==> src/rtl/seq_div_pkg.sv <==
// Shared types and constants for the sequential repeated-subtraction divider.
package seq_div_pkg;
    localparam int WIDTH_DEF = 4;

    typedef enum logic [1:0] {
        S_IDLE = 2'd0,
        S_RUN  = 2'd1,
        S_DONE = 2'd2
    } state_t;
endpackage

==> src/rtl/seq_div_if.sv <==
// Request/result bundle of the divider: operands and start in, status and results out.
interface seq_div_if
    import seq_div_pkg::*;
#(
    parameter int WIDTH = WIDTH_DEF
);
    logic             start;
    logic [WIDTH-1:0] dividend;
    logic [WIDTH-1:0] divisor;
    logic             ready;
    logic             busy;
    logic             done;
    logic [WIDTH-1:0] quotient;
    logic [WIDTH-1:0] remainder;
    logic             div_zero;

    modport master (
        output start, dividend, divisor,
        input  ready, busy, done, quotient, remainder, div_zero
    );

    modport slave (
        input  start, dividend, divisor,
        output ready, busy, done, quotient, remainder, div_zero
    );
endinterface

==> src/rtl/seq_div_datapath.sv <==
// Remainder/divisor/quotient registers with the >= comparator and subtractor.
module seq_div_datapath #(
    parameter int WIDTH = 4
) (
    input  logic             clk,
    input  logic             clear,
    input  logic             load,
    input  logic             step,
    input  logic             set_zero,
    input  logic [WIDTH-1:0] dividend_i,
    input  logic [WIDTH-1:0] divisor_i,
    output logic             ge,
    output logic             dzero,
    output logic [WIDTH-1:0] quotient,
    output logic [WIDTH-1:0] remainder,
    output logic             div_zero
);
    localparam logic [WIDTH-1:0] ONE = WIDTH'(1);

    logic [WIDTH-1:0] rem_q, rem_d;
    logic [WIDTH-1:0] dvs_q, dvs_d;
    logic [WIDTH-1:0] quo_q, quo_d;
    logic             dz_q,  dz_d;

    assign ge    = (rem_q >= dvs_q);
    assign dzero = (dvs_q == '0);

    always_comb begin
        rem_d = rem_q;
        dvs_d = dvs_q;
        quo_d = quo_q;
        dz_d  = dz_q;
        if (load) begin
            rem_d = dividend_i;
            dvs_d = divisor_i;
            quo_d = '0;
            dz_d  = 1'b0;
        end else if (set_zero) begin
            quo_d = '1;
            dz_d  = 1'b1;
        end else if (step) begin
            // Only asserted when ge holds, so this never wraps.
            rem_d = rem_q - dvs_q;
            quo_d = quo_q + ONE;
        end
    end

    always_ff @(posedge clk or posedge clear) begin
        if (clear) begin
            rem_q <= '0;
            dvs_q <= '0;
            quo_q <= '0;
            dz_q  <= 1'b0;
        end else begin
            rem_q <= rem_d;
            dvs_q <= dvs_d;
            quo_q <= quo_d;
            dz_q  <= dz_d;
        end
    end

    assign quotient  = quo_q;
    assign remainder = rem_q;
    assign div_zero  = dz_q;
endmodule

==> src/rtl/seq_div.sv <==
// Sequential unsigned divider: control FSM steering one subtraction per clock.
module seq_div
    import seq_div_pkg::*;
#(
    parameter int WIDTH = WIDTH_DEF
) (
    input  logic     clk,
    input  logic     clear,
    seq_div_if.slave bus
);
    state_t state_q, state_d;
    logic   load, step, set_zero;
    logic   ge, dzero;

    always_ff @(posedge clk or posedge clear) begin
        if (clear) state_q <= S_IDLE;
        else       state_q <= state_d;
    end

    always_comb begin
        state_d  = state_q;
        load     = 1'b0;
        step     = 1'b0;
        set_zero = 1'b0;
        unique case (state_q)
            S_IDLE: begin
                if (bus.start) begin
                    load    = 1'b1;
                    state_d = S_RUN;
                end
            end
            S_RUN: begin
                // Zero divisor takes priority so it never loops forever.
                if (dzero) begin
                    set_zero = 1'b1;
                    state_d  = S_DONE;
                end else if (ge) begin
                    step = 1'b1;
                end else begin
                    state_d = S_DONE;
                end
            end
            S_DONE:  state_d = S_IDLE;
            default: state_d = S_IDLE;
        endcase
    end

    assign bus.ready = (state_q == S_IDLE);
    assign bus.busy  = (state_q == S_RUN);
    assign bus.done  = (state_q == S_DONE);

    seq_div_datapath #(.WIDTH(WIDTH)) u_dp (
        .clk        (clk),
        .clear      (clear),
        .load       (load),
        .step       (step),
        .set_zero   (set_zero),
        .dividend_i (bus.dividend),
        .divisor_i  (bus.divisor),
        .ge         (ge),
        .dzero      (dzero),
        .quotient   (bus.quotient),
        .remainder  (bus.remainder),
        .div_zero   (bus.div_zero)
    );
endmodule
==> src/flat_wrapper.sv <==
// flat-port wrapper written by rule: the top's interface ports become plain ports
module seq_div_flat import seq_div_pkg::*;
#(
    parameter int WIDTH = WIDTH_DEF
)
  (clk, clear, bus_start, bus_dividend, bus_divisor, bus_ready, bus_busy, bus_done, bus_quotient, bus_remainder, bus_div_zero);
  seq_div_if #(.WIDTH(WIDTH)) bus_i ();
  input  logic clk;
  input  logic clear;
  input wire logic [$bits(bus_i.start)-1:0] bus_start;
  input wire logic [$bits(bus_i.dividend)-1:0] bus_dividend;
  input wire logic [$bits(bus_i.divisor)-1:0] bus_divisor;
  output wire logic [$bits(bus_i.ready)-1:0] bus_ready;
  output wire logic [$bits(bus_i.busy)-1:0] bus_busy;
  output wire logic [$bits(bus_i.done)-1:0] bus_done;
  output wire logic [$bits(bus_i.quotient)-1:0] bus_quotient;
  output wire logic [$bits(bus_i.remainder)-1:0] bus_remainder;
  output wire logic [$bits(bus_i.div_zero)-1:0] bus_div_zero;
  assign bus_i.start = bus_start;
  assign bus_i.dividend = bus_dividend;
  assign bus_i.divisor = bus_divisor;
  assign bus_ready = bus_i.ready;
  assign bus_busy = bus_i.busy;
  assign bus_done = bus_i.done;
  assign bus_quotient = bus_i.quotient;
  assign bus_remainder = bus_i.remainder;
  assign bus_div_zero = bus_i.div_zero;
  seq_div #(.WIDTH(WIDTH)) u_core (.clk(clk), .clear(clear), .bus(bus_i));
endmodule
==> config.mk <==
export PLATFORM = ihp-sg13g2
export DESIGN_NAME = seq_div_flat
export DESIGN_NICKNAME = d
export VERILOG_FILES = /design/src/rtl/seq_div_pkg.sv /design/src/rtl/seq_div_if.sv /design/src/rtl/seq_div_datapath.sv /design/src/rtl/seq_div.sv /design/src/flat_wrapper.sv
export SDC_FILE = /design/constraint.sdc
export NUM_CORES = 1
export LEC_CHECK = 0
export ABC_CLOCK_PERIOD_IN_PS = 1850
export BUFFER_PORTS_ARGS = -buffer_cell sg13g2_buf_2
export CELL_PAD_IN_SITES_DETAIL_PLACEMENT = 0
export CELL_PAD_IN_SITES_GLOBAL_PLACEMENT = 1
export CORE_MARGIN = 18
export CORE_UTILIZATION = 30
export CTS_CLUSTER_DIAMETER = 200
export CTS_CLUSTER_SIZE = 7
export DETAILED_ROUTE_END_ITERATION = 10
export GPL_TIMING_DRIVEN = 0
export PLACE_DENSITY = 0.64
export SLEW_MARGIN = 20
export SYNTH_ARGS = -nofsm -noshare
export SYNTH_HDL_FRONTEND = slang
export SYNTH_HIERARCHICAL = 1
export SYNTH_SLANG_ARGS = --single-unit
export TNS_END_PERCENT = 50
==> constraint.sdc <==
create_clock -name clk -period 1.85 [get_ports clk]
set_input_delay 0.37 -clock clk [delete_from_list [all_inputs] [get_ports clk]]
set_output_delay 0.37 -clock clk [all_outputs]
set_load 0.02 [all_outputs]
==> out/metrics.csv, run 1 <==
metric,value,unit
drv_fanout,0,
cts-hold-fix-buffers,0,
hold_violations,0,
grt_pass1_vias,638,
hold_slack,0.2751,ns
wl_metal3,1.140,mm
synth_area,0.001461,mm^2
grt_pass1_wl,4.118,mm
cp-start-kind,flip-flop,
ioPinCount,23,
nets,128,
worst_pin_slew,0.2512,ns
fp.coreArea,0.004703,mm^2
diodes,0,
place_congestion,0.4701,
die_height,105.8,um
metal4_length,0,um
wl_metal2,1.514,mm
syn_nets,95,
drv_slew,0,
power_density,875.0,mW/mm^2
synth_top_area_share,50.31,%
p_leak,189.4,nW
insertion_delay,0.18,ns
drtIter0Drc,20,
clk_pin_slew,0.05,ns
antenna_found_initial,0,
die-area,0.01119,mm^2
syn_inst,84,
port_buffers,22,
max_clock_freq,0.5916,GHz
cts-root-buf,buf_2,
ys.flop_type,dfrbpq_1,
die_width,105.8,um
cts_max_level,2,
place_ws,0.07846,ns
synth.avg_cell_area,17.39,um^2
placed_cell_area,0.001689,mm^2
vias,646,
grt_setup_unrepaired,no,
yosysSeqAreaShare,50.31,%
slew_headroom,89.98,%
fin_setup_tns,0,ns
final_core_util,37.08,%
clock-sinks,15,
setup_ws,0.1598,ns
cap_violations,0,
firstDrtPassIters,4,
drc,0,
routed_wl,2.655,mm
syn2layout_area_growth,19.38,%
start_util,31.06,%
overflow,0,
vias_per_cell,5.569,
period_needed,1.690,ns
yosysMostFrequentCell,dfrbpq_1,
finalInstanceArea,0.001744,mm^2
crit_required,1.92,ns
cts_tree,done,
finClkSkew,0.007227,ns
critPathArrivalTime,1.76,ns
netlist_top_cells_count,"dfrbpq_1, a21oi_1, nor2b_1",
cts_buffer_depth,2,
yosys_warnings,5,
wl_per_cell,22.89,um
status,finished clean,
path_max_fanout,6,
grt_max_degree,9,
ys_ff_latch,15,
rows,18,
dp_hpwl,2.083,mm
end_kind,flip-flop,
fin_crit_sh,91.36,%
cts_buffers,5,
yosysUniqueCellTypes,27,
grt_usage,3.547,%
ant_nets,0,
critPathKind,flip-flop to flip-flop,
vdd_drop_max,0.002667,V
hp-class,flip-flop to flip-flop,
n_tap_cell,0,
drive_gt1_share,29.31,%
synth_area_leader_cell,dfrbpq_1,
setup_viol,0,
netlist_top_cells_area,"dfrbpq_1, a21oi_1, nor2b_1",
-- layout by cell type (no fill, tap or decap), drive strengths merged, types with 3 or more instances in the layout --
cell type / synthesis / layout
o21ai: 4 / 4
nor2: 5 / 5
xor2: 4 / 4
mux2: 4 / 4
nor2b: 9 / 9
nand2: 4 / 4
buf: 2 / 33
dfrbpq: 15 / 15
xnor2: 3 / 3
a21oi: 8 / 8
nand2b: 7 / 7
inv: 6 / 7
-- metal layers --
layer   track usage [%]  vias up  part of all wire [%]
Metal4                0        0                     0
Metal1                -      359                     -
Metal2            9.236      287                    57
Metal3            5.430        0                    43
Metal5                0        -                     0
-- path summary, 6_finish.rpt --
| path | start | endpoint | slack (ns) | depth (start not counted) |
|---|---|---|---|---|
| worst max-delay path | u_core/u_dp/dvs_q[1]$_DFFE_PP0P_ | u_core/u_dp/remainder[3]$_DFFE_PP0P_ | 0.16 | 10 |
| worst min-delay path | u_core/state_q[1]$_DFFE_PP0P_ | u_core/state_q[0]$_DFFE_PP0P_ | 0.28 | 1 |
| worst max register to register | u_core/u_dp/dvs_q[1]$_DFFE_PP0P_ | u_core/u_dp/remainder[3]$_DFFE_PP0P_ | 0.16 | 10 |
| worst min register to register | u_core/state_q[1]$_DFFE_PP0P_ | u_core/state_q[0]$_DFFE_PP0P_ | 0.28 | 1 |
| max in group asynchronous | clear | u_core/u_dp/div_zero$_DFFE_PP0P_ | 1.13 | 3 |
| min in group asynchronous | clear | u_core/state_q[0]$_DFFE_PP0P_ | 0.41 | 2 |
-- report_power, final --
group	internal [W]	total [W]	switching, W
clock	0.0000550	0.000126	0.0000705
sequential	0.000652	0.000751	0.0000991
combinational	0.000342	0.000649	0.000307
-- final cells by class --
class / count / area [um^2]
sequential: 15 / 734.8
clock inverter: 1 / 5.443
inverter: 6 / 36.29
clock buffer: 5 / 45.36
timing repair buffer: 26 / 228.6
multi-input combinational: 61 / 676.8
fill: 318 / 2959
buffer: 2 / 16.33
-- state kept, by name, summed over array words and instances (netlist names) --
signal,cells
u_core/state_q,2
u_core/u_dp/div_zero,1
u_core/u_dp/dvs_q,4
u_core/u_dp/quotient,4
u_core/u_dp/remainder,4
-- through the flow --
| step | power, W | instances |
|---|---|---|
| 6_report | 0.001526 | 116 |
| 3_3_place_gp | 0.001392 | 106 |
| 4_1_cts | 0.001537 | 116 |
| 5_1_grt | 0.001627 | 116 |
| 3_5_place_dp | 0.001408 | 110 |
| 2_1_floorplan | 0.001223 | 84 |
-- critical path, cell delays in order (launching register included) --
cell      delay, ns
dfrbpq_1       0.22
nand2b_1       0.10
a21o_1         0.15
o21ai_1        0.18
nor2_1         0.07
o21ai_1        0.15
and3_1         0.24
nand2_2        0.15
nor2b_1        0.09
mux4_1         0.17
nand2b_1       0.06
-- kinds of logic (layout without fill, tap and decap cells) --
kind of cell,count (synthesis),after routing,synth area share [%]
AOI/OAI and AO/OA,16,16,10.68
xor gates and xnor gates,7,7,6.957
buffers and inverters,8,40,3.603
DFF,15,15,50.31
muxes,5,5,7.702
and+or+nand+nor,33,33,20.75
-- what timing repair did --
| action | in CTS | in global routing |
|---|---|---|
| gates resized for setup | 0 | 1 |
| hold endpoints to repair | 0 | 0 |
| endpoints found under the setup margin | 0 | 2 |
| setup buffers | 0 | 0 |
Note: power is estimated with default switching activity, not from simulation.
==> inputs of run 2 (changes only) <==
--- a/config.mk
+++ b/config.mk
@@ -11,6 +11,7 @@
 export CELL_PAD_IN_SITES_GLOBAL_PLACEMENT = 1
 export CORE_MARGIN = 18
 export CORE_UTILIZATION = 30
+export CTS_BUF_LIST = sg13g2_buf_8
 export CTS_CLUSTER_DIAMETER = 200
 export CTS_CLUSTER_SIZE = 7
 export DETAILED_ROUTE_END_ITERATION = 10
==> run 2 against run 1 <==
Critical endpoint unchanged. First-iteration DRC count rose by 30%. Largest cell class unchanged. Clock power rose by 130%. Die area did not move. Critical path depth did not move. Routed wire length rose by 1.1%.
==> out/metrics.csv, run 2 (synthesis results as in run 1) <==
metric,value,unit,change
cts_buffers,5,,unchanged
wl_per_cell,23.13,um,was 22.89 um
hold_end,u_core/state_q[0]$_DFFE_PP0P_,,unchanged
hp-class,flip-flop to flip-flop,,unchanged
antenna_found_initial,0,,unchanged
hold_violations,0,,unchanged
fin_setup_tns,0,ns,unchanged
n_tap_cell,0,,unchanged
vdd_drop_max,0.002775,V,was 0.002667 V
grt_pass1_vias,639,,was 638
drv_fanout,0,,unchanged
dp_hpwl,2.083,mm,unchanged
hold_path_depth,1,,unchanged
vias,653,,was 646
die_height,105.8,um,unchanged
clock-sinks,15,,unchanged
end_kind,flip-flop,,unchanged
drive_gt1_share,29.31,%,unchanged
grt_usage,3.604,%,was 3.547%
grt_busiest_layer,Metal2,,unchanged
drtIter0Drc,26,,was 20
die-area,0.01119,mm^2,unchanged
cts_max_level,2,,unchanged
grt_max_degree,9,,unchanged
crit_required,1.87,ns,was 1.92 ns
use_metal3,5.331,%,was 5.430%
hold_slack,0.2765,ns,was 0.2751 ns
r2r_start,u_core/u_dp/dvs_q[1]$_DFFE_PP0P_,,unchanged
firstDrtPassIters,2,,was 4
start_util,31.06,%,unchanged
port_buffers,22,,unchanged
ant_nets,0,,unchanged
critPathKind,flip-flop to flip-flop,,unchanged
most-common-layout-cells,"buf_2, dfrbpq_1, a21oi_1, nor2b_1, nand2b_1",,unchanged
ioPinCount,23,,unchanged
grt_setup_unrepaired,no,,unchanged
cts_buffer_depth,2,,unchanged
vias_per_cell,5.629,,was 5.569
setup_viol,0,,unchanged
wl_metal3,1.139,mm,was 1.140 mm
cts_resized,0,,unchanged
place_ws,0.07846,ns,unchanged
final_core_util,38.62,%,was 37.08%
rows,18,,unchanged
slew_headroom,89.84,%,was 89.98%
routed_wl,2.683,mm,was 2.655 mm
fin_crit_sh,90.84,%,was 91.36%
p_leak,188.0,nW,was 189.4 nW
grt_pass1_wl,4.147,mm,was 4.118 mm
clk_pin_slew,0.02,ns,was 0.05 ns
r2r_cells,10,,unchanged
power_density,933.2,mW/mm^2,was 875.0 mW/mm^2
fp.coreArea,0.004703,mm^2,unchanged
cts_setup_buffers,0,,unchanged
cap_violations,0,,unchanged
metal4_length,0,um,unchanged
setup_ws,0.1695,ns,was 0.1598 ns
cts-root-buf,buf_8,,was buf_2
insertion_delay,0.14,ns,was 0.18 ns
drc,0,,unchanged
overflow,0,,unchanged
hp-start,u_core/state_q[1]$_DFFE_PP0P_,,unchanged
r2r-end,u_core/u_dp/remainder[3]$_DFFE_PP0P_,,unchanged
max_clock_freq,0.5951,GHz,was 0.5916 GHz
drv_slew,0,,unchanged
cts-hold-fix-buffers,0,,unchanged
diodes,0,,unchanged
grt_use_metal4,0,%,unchanged
worst_pin_slew,0.2547,ns,was 0.2512 ns
status,finished clean,,unchanged
period_needed,1.680,ns,was 1.690 ns
path_max_fanout,6,,unchanged
rrSetupSlack,0.17,ns,was 0.16 ns
wl_metal2,1.543,mm,was 1.514 mm
cts_tree,done,,unchanged
critPathArrivalTime,1.70,ns,was 1.76 ns
syn2layout_area_growth,24.35,%,was 19.38%
nets,128,,unchanged
place_congestion,0.4701,,unchanged
cp-start-kind,flip-flop,,unchanged
die_width,105.8,um,unchanged
layout_commonest_cell,buf_2,,unchanged
finClkSkew,0.001867,ns,was 0.007227 ns
metal2_usage,9.633,%,was 9.236%
[run 2: routing by layer]
layer,part of all wire (%),vias to the layer above
Metal1,-,363
Metal2,58,290
Metal3,42,0
Metal4,0,0
Metal5,0,-
[run 2: layout make-up]
cell class / instances / area [um^2]
multi-input combinational: 61 / 676.8
timing repair buffer: 26 / 228.6
fill: 312 / 2887
buffer: 2 / 16.33
inverter: 6 / 36.29
sequential: 15 / 734.8
clock buffer: 5 / 117.9
clock inverter: 1 / 5.443
[run 2: report_power, final]
| part | internal, W | switching [W] | total [W] |
|---|---|---|---|
| Combinational | 0.000342 | 0.000307 | 0.000648 |
| Clock | 0.000200 | 0.0000924 | 0.000292 |
| Sequential | 0.000655 | 0.0000990 | 0.000754 |
[run 2: worst max path at each step]
stage                                                    start                                   end  slack (ns)  depth (start not counted)
after floorplan           u_core/u_dp/remainder[1]$_DFFE_PP0P_  u_core/u_dp/remainder[3]$_DFFE_PP0P_        0.32                         10
after global placement        u_core/u_dp/dvs_q[1]$_DFFE_PP0P_  u_core/u_dp/remainder[3]$_DFFE_PP0P_        0.12                         10
after detailed placement      u_core/u_dp/dvs_q[1]$_DFFE_PP0P_  u_core/u_dp/remainder[3]$_DFFE_PP0P_        0.08                         10
after CTS                     u_core/u_dp/dvs_q[1]$_DFFE_PP0P_  u_core/u_dp/remainder[3]$_DFFE_PP0P_        0.07                         10
after global routing          u_core/u_dp/dvs_q[0]$_DFFE_PP0P_  u_core/u_dp/remainder[3]$_DFFE_PP0P_        0.06                         10
final                         u_core/u_dp/dvs_q[1]$_DFFE_PP0P_  u_core/u_dp/remainder[3]$_DFFE_PP0P_        0.17                         10
[run 2: worst max-delay path, cell delays in order, from the launching register on]
cell and delay, ns:
dfrbpq_1 0.21, nand2b_1 0.10, a21o_1 0.14, o21ai_1 0.18, nor2_1 0.07, o21ai_1 0.15, and3_1 0.24, nand2_2 0.15
nor2b_1 0.09, mux4_1 0.17, nand2b_1 0.06
[run 2: per-stage QoR]
step	instance area (um^2)	cells	total power, W
2_1_floorplan	1461	84	0.001223
3_3_place_gp	1660	106	0.001392
3_5_place_dp	1689	110	0.001408
4_1_cts	1813	116	0.001706
5_1_grt	1816	116	0.001797
6_report	1816	116	0.001695
